File: src/rtl/xdff_bank_arbiter.sv
// Round-robin arbiter and command sequencer for a shared set/reset flip-flop register bank.
// One requester at a time is granted, its command applied to Q, and completion acknowledged.
module xdff_bank_arbiter #(
  parameter int unsigned NREQ = 4,
  parameter int unsigned W    = 8
) (
  input  logic              clk0,
  input  logic              Ra,
  input  logic [NREQ-1:0]   req,
  input  logic [2*NREQ-1:0] cmd,
  input  logic [W*NREQ-1:0] wdata,
  output logic [NREQ-1:0]   gnt,
  output logic              ack,
  output logic              busy,
  output logic [W-1:0]      Q,
  output logic [7:0]        txn_cnt
);

  localparam int unsigned IW = (NREQ > 1) ? $clog2(NREQ) : 1;

  localparam logic [1:0] CmdLoad = 2'b00;
  localparam logic [1:0] CmdSet  = 2'b01;
  localparam logic [1:0] CmdClr  = 2'b10;
  localparam logic [1:0] CmdHold = 2'b11;

  typedef enum logic [1:0] {
    StIdle  = 2'b00,
    StGrant = 2'b01,
    StAck   = 2'b10
  } state_e;

  state_e        state_q;
  logic [IW-1:0] ptr_q;
  logic [IW-1:0] gidx_q;

  logic [IW-1:0] cand;
  logic [IW-1:0] win_idx;
  logic          win_found;
  logic          sel_req;
  logic [1:0]    sel_cmd;
  logic [W-1:0]  sel_wdata;
  logic [IW-1:0] ptr_next;

  // Search starting at ptr_q and wrapping; first set request bit wins.
  always_comb begin
    win_found = 1'b0;
    win_idx   = '0;
    cand      = '0;
    for (int unsigned k = 0; k < NREQ; k++) begin
      cand = IW'((32'(ptr_q) + k) % NREQ);
      if (!win_found && req[cand]) begin
        win_found = 1'b1;
        win_idx   = cand;
      end
    end
  end

  // Request, command and data of the currently granted requester.
  always_comb begin
    sel_req   = 1'b0;
    sel_cmd   = CmdHold;
    sel_wdata = '0;
    for (int unsigned i = 0; i < NREQ; i++) begin
      if (gidx_q == IW'(i)) begin
        sel_req   = req[i];
        sel_cmd   = cmd[2*i +: 2];
        sel_wdata = wdata[W*i +: W];
      end
    end
  end

  always_comb begin
    if (32'(gidx_q) == NREQ - 1) begin
      ptr_next = '0;
    end else begin
      ptr_next = gidx_q + IW'(1);
    end
  end

  always_ff @(posedge clk0 or posedge Ra) begin
    if (Ra) begin
      state_q <= StIdle;
      ptr_q   <= '0;
      gidx_q  <= '0;
      gnt     <= '0;
      ack     <= 1'b0;
      busy    <= 1'b0;
      Q       <= '0;
      txn_cnt <= '0;
    end else begin
      unique case (state_q)
        StIdle: begin
          if (win_found) begin
            gidx_q  <= win_idx;
            gnt     <= NREQ'(1) << win_idx;
            busy    <= 1'b1;
            state_q <= StGrant;
          end
        end
        StGrant: begin
          if (sel_req) begin
            unique case (sel_cmd)
              CmdLoad: Q <= sel_wdata;
              CmdSet:  Q <= '1;
              CmdClr:  Q <= '0;
              CmdHold: Q <= Q;
            endcase
            ack     <= 1'b1;
            state_q <= StAck;
          end else begin
            // Abort: requester withdrew before the command was applied.
            gnt     <= '0;
            busy    <= 1'b0;
            state_q <= StIdle;
          end
        end
        StAck: begin
          if (!sel_req) begin
            ack     <= 1'b0;
            gnt     <= '0;
            busy    <= 1'b0;
            ptr_q   <= ptr_next;
            txn_cnt <= txn_cnt + 8'd1;
            state_q <= StIdle;
          end
        end
        default: begin
          gnt     <= '0;
          ack     <= 1'b0;
          busy    <= 1'b0;
          state_q <= StIdle;
        end
      endcase
    end
  end

endmodule

File: config.mk
export PLATFORM = asap7
export DESIGN_NAME = xdff_bank_arbiter
export DESIGN_NICKNAME = d
export VERILOG_FILES = /design/src/rtl/xdff_bank_arbiter.sv
export SDC_FILE = /design/constraint.sdc
export NUM_CORES = 1
export LEC_CHECK = 0
export BUFFER_PORTS_ARGS = -buffer_cell BUFx4_ASAP7_75t_R
export CORE_UTILIZATION = 45
export CORNER = BC
export DETAILED_ROUTE_END_ITERATION = 8
export PLACE_DENSITY = 0.73
export SLEW_MARGIN = 20
export SYNTH_ARGS = -nofsm -noshare
export SYNTH_HDL_FRONTEND = slang
export SYNTH_SLANG_ARGS = --single-unit
File: constraint.sdc
# times in ps, capacitances in fF
create_clock -name clk0 -period 260 [get_ports clk0]
set_input_delay 13 -clock clk0 [delete_from_list [all_inputs] [get_ports clk0]]
set_output_delay 13 -clock clk0 [all_outputs]
set_load 1 [all_outputs]
Yosys cells after proc, flatten, opt, wreduce, memory -nomap -nowiden
Cells that the tools add are included.

operators by class
  $add $sub $neg = 5
  reductions and logical operators = 16
  bitwise gates (word level) = 3
  equality and inequality tests = 12
  magnitude comparators = 4
  shift-type cells = 1
  mux-type cells = 42

operator list
  operator                                                               count
  8-bit two-way mux                                                      4
  2-bit two-way mux                                                      12
  8-bit case mux with 3 select lines                                     1
  1-bit two-way mux                                                      15
  2-bit by 3-bit < comparator with 1-bit output, second input constant   4
  2-bit equality test, second input constant                             5
  8-bit by 1-bit adder with 8-bit output, second input constant          1
  1-bit binary-select mux with 2-bit select                              4
  4-bit two-way mux                                                      2
  2-bit != test, second input constant                                   4
  4-bit case mux with 2 select lines                                     1
  2-bit AND reduction                                                    4
  2-bit by 1-bit equality test with 1-bit output, second input constant  3
  2-bit logical NOT                                                      3
  2-bit case mux with 3 select lines                                     1
  3-bit AND reduction                                                    2
  2-bit by 1-bit adder with 2-bit output, second input constant          2
  2-bit adder, second input constant                                     2
  1-bit by 2-bit left shift with 4-bit output, first input constant      1
  1-bit logical AND                                                      3
  1-bit logical NOT                                                      3
  1-bit inverter                                                         3
  1-bit case mux with 3 select lines                                     1
  1-bit case mux with 2 select lines                                     1
  2-bit OR reduction                                                     1

word-level totals
  output and inout port bits = 22
  register bits = 28
  input bits = 46

Depth between registers and ports, before layout
  word-level depth = 15
  mapped depth = 7

Worst setup path after synthesis
No wires, ideal clock.

  path kind = register to register
  start point = reg gidx_q[1]
  end point = reg Q[0]
  arrival time = 175.2 ps
  cell stages (with the launch flop) = 7
  setup slack = 70.1 ps
  library setup time = 14.7 ps
  required time = 245.3 ps
  cell sequence = DFFASRHQNx1 > BUFx6f > BUFx12f > OA211x2 > NOR2x2 > AO211x2 > AO22x2

between the ends
  cells in the longest elaborated chain, start to end = 8
  elaborated cells between the ends (all ways) = 23
  those cells by class = 6 x eq/ne; 13 x mux; 1 x bitwise; 3 x reduce/logical

RTL lines
  item                                  line  source
  from (decl)                           34    logic [IW-1:0] gidx_q;
  from (signal assigned)                94    gidx_q <= win_idx;
  2-bit logical NOT                     64    if (gidx_q == IW'(i)) begin
  2-bit two-way mux (4 in a row)        64
  2-bit equality test                   102   unique case (sel_cmd)
  1-bit inverter (no source line)       n/a
  3-bit AND reduction (no source line)  n/a
  to (signal assigned)                  103   CmdLoad: Q <= sel_wdata;
  to (decl)                             15    output logic [W-1:0] Q,

Parallel ways exist; a longest one is shown, timed or not.
A chain may end at the register's enable or synchronous reset.

Final worst setup path
  start point = reg gidx_q[1]
  end point = reg Q[5]

The elaborated chain is that of the path after synthesis.

==> flow_summary.json <==
{
  "gr-total-overflow": 0,
  "grt_use_total_pct": 7.19,
  "cts_max_path_buffers": 2,
  "io_pins": 68,
  "layout-drive-gt1-share_pct": 43.6,
  "drv_slew": 0,
  "std_cell_rows": 28,
  "vias": 2091,
  "leakage_nw": 18.7,
  "dieHeight_um": 9.71,
  "setup_slack_ps": 43.0,
  "crit_slowest_cell": "DFFASRHQNx1",
  "setup_viol": 0,
  "place.gp.congestion": 0.550,
  "grt_max_degree": 29,
  "initial_core_util_pct": 46.1,
  "dp_worst_setup_slack_ps": 45.5,
  "die_w_um": 9.71,
  "synth_cell_type_count": 34,
  "arrival_ps": 245,
  "avgSynthCellArea_um2": 0.137,
  "ant_nets": 0,
  "hold_buffers": 0,
  "timing.fmax_mhz": 4610,
  "synth_warnings": 1,
  "cp_slowest_stage_delay_ps": 58,
  "crit_chain": "BUFx3 > NAND2x1 > OA211x2 > NOR2x2 > AO211x2 > AO22x2",
  "synthesis.area_um2": 26.7,
  "areaGrowthSynthToFinish_pct": 34.4,
  "drt-pass1-iter-count": 2,
  "final.min_clock_period_ps": 217,
  "postCtsSetupRepairBufs": 0,
  "wirelength_um": 542,
  "drt-initial-drc-count": 34,
  "cp-start-kind": "register",
  "slew-limit-headroom_pct": 46.3,
  "ys_dominant_reg_cell": "DFFASRHQNx1",
  "cts-root-buf": "BUFx2",
  "cpLargestDelayFamily": "compound AO/OA/AOI/OAI gates",
  "grt_use_m4_pct": 2.15,
  "dpl_cell_area_um2": 35.7,
  "grt_pass1_wl_um": 896,
  "viasPerCell": 6.10,
  "instances_no_fill": 343,
  "critPathRequiredTime_ps": 288,
  "power_density_nw_per_um2": 28900,
  "route.detailed.drc": 0,
  "critical_path.max_fanout": 26,
  "numPlacedInstances": 340,
  "wire_per_inst_um": 1.58,
  "portBuffers": 67,
  "die_area_um2": 94.2,
  "power.total_w": 0.00104,
  "tns_ps": 0,
  "hold_path.class": "in -> reg",
  "numCtsBuffers": 3,
  "status": "finished, final reports clean",
  "fill_cells": 357,
  "tightest_slew_ps": 172,
  "final_cell_mix": "BUFx4, INVx1, DFFASRHQNx1, TIEHIx1, AND2x2",
  "clk_pin_slew_ps": 32,
  "clk_latency_ps": 37,
  "grt_pass1_vias": 2012,
  "cts_tree": "done",
  "fin_crit_sh_pct": 83.5,
  "num_antenna_cells": 0,
  "critPathKind": "reg -> reg",
  "hold_violations": 0,
  "dpl.hpwl_um": 459,
  "m3_usage_pct": 14.0,
  "peakVddDrop_v": 0.00528,
  "coreArea_um2": 58.0,
  "fin_skew_ps": 3.37,
  "busiest_layer": "M2",
  "nets": 335,
  "grt_setup_unrepaired": "false",
  "final_common_cell": "BUFx4",
  "endpoint_kind": "register",
  "critPathBufInv": 1,
  "clock_sinks": 28,
  "synth_cells": 195,
  "maxCapViolCount": 0,
  "htreeDepth": 1,
  "async_flop_share_pct": 100,
  "synth-seq-area-share_pct": 39.7,
  "finalInstanceArea_um2": 35.9,
  "use_m2_pct": 15.2,
  "synth-seq-cells": 28,
  "cts_resized": 0
}
==> per-layer routing <==
metal | share of wire [%] | wire length (um) | vias to the layer above
M5 | 8.9 | 48 | 0
M6 | 0 | 0 | 0
M2 | 35 | 190 | 1090
M1 | - | - | 817
M4 | 8.1 | 44 | 55
M7 | 0 | 0 | -
M3 | 48 | 259 | 129
==> synthesized netlist by cell type, types with 5 or more instances <==
library cell	number	area (um^2)
AND2x2	13	1.14
AO21x1	12	1.05
AO22x1	5	0.656
AO22x2	8	1.17
DFFASRHQNx1	28	10.6
INVx1	40	1.75
NAND2x1	11	0.962
NOR2x1	8	0.700
OA211x2	12	1.40
OA21x2	5	0.510
OR3x1	5	0.437
==> per-stage QoR <==
stage | utilization (%) | hold slack [ps]
6_report | 61.9 | 8.84
3_3_place_gp | 61.6 | 39.2
4_1_cts | 61.9 | 7.32
5_1_grt | 61.9 | 7.69
3_5_place_dp | 61.6 | 39.4
2_1_floorplan | - | 29.7
==> state kept, by name (all words and copies together), names as in the netlist <==
name / flops
Q: 8
txn_cnt: 8
gnt: 4
gidx_q: 2
ptr_q: 2
state_q: 2
ack: 1
busy: 1
==> power breakdown <==
group	leakage (nW)	internal (W)	total [W]	switching (W)
Clock	0.130	0.0000159	0.0000612	0.0000453
Sequential	3.27	0.000258	0.000314	0.0000563
Combinational	15.3	0.000359	0.000661	0.000302
==> area by class of cell <==
cell class                 instances  area [um^2]  share of cell area (%)
clock buffer                       3        0.219                   0.609
sequential                        28         10.6                    29.6
timing repair buffer              69         7.01                    19.5
multi-input combinational        118         13.4                    37.3
tie                               28         1.22                    3.41
tap                               56         1.63                    4.55
inverter                          41         1.81                    5.03
==> worst paths after layout <==
kind	start	cells after the start	slack, ps	to
setup / recovery	gidx_q[1]	6	43	Q[5]
hold / removal	req[3]	4	9	gnt[0]
setup reg to reg	gidx_q[1]	6	43	Q[5]
hold reg to reg	gnt[2]	1	40	gnt[2]
max in group asynchronous	Ra	2	211	gidx_q[0]
min in group asynchronous	Ra	2	16	Q[6]
==> cells by family (layout without fill, tap and decap cells) <==
kind of cell    count (synthesis)  after routing  share of synthesized area [%]
compound gates                 62             62                           28.7
xor+xnor                        6              6                           3.76
fa+ha+maj                       1              1                          0.491
buf+inv                        48            113                           9.98
flops                          28             28                           39.7
other cells                     1             28                          0.164
simple gates                   49             49                           17.2
==> worst reg2reg max path, stage delays in order (launching register included) <==
cell and delay, ps:
DFFASRHQNx1 58, BUFx3 37, NAND2x1 10, OA211x2 34, NOR2x2 16, AO211x2 31
AO22x2 22
Power figures use the tool's default switching activity.
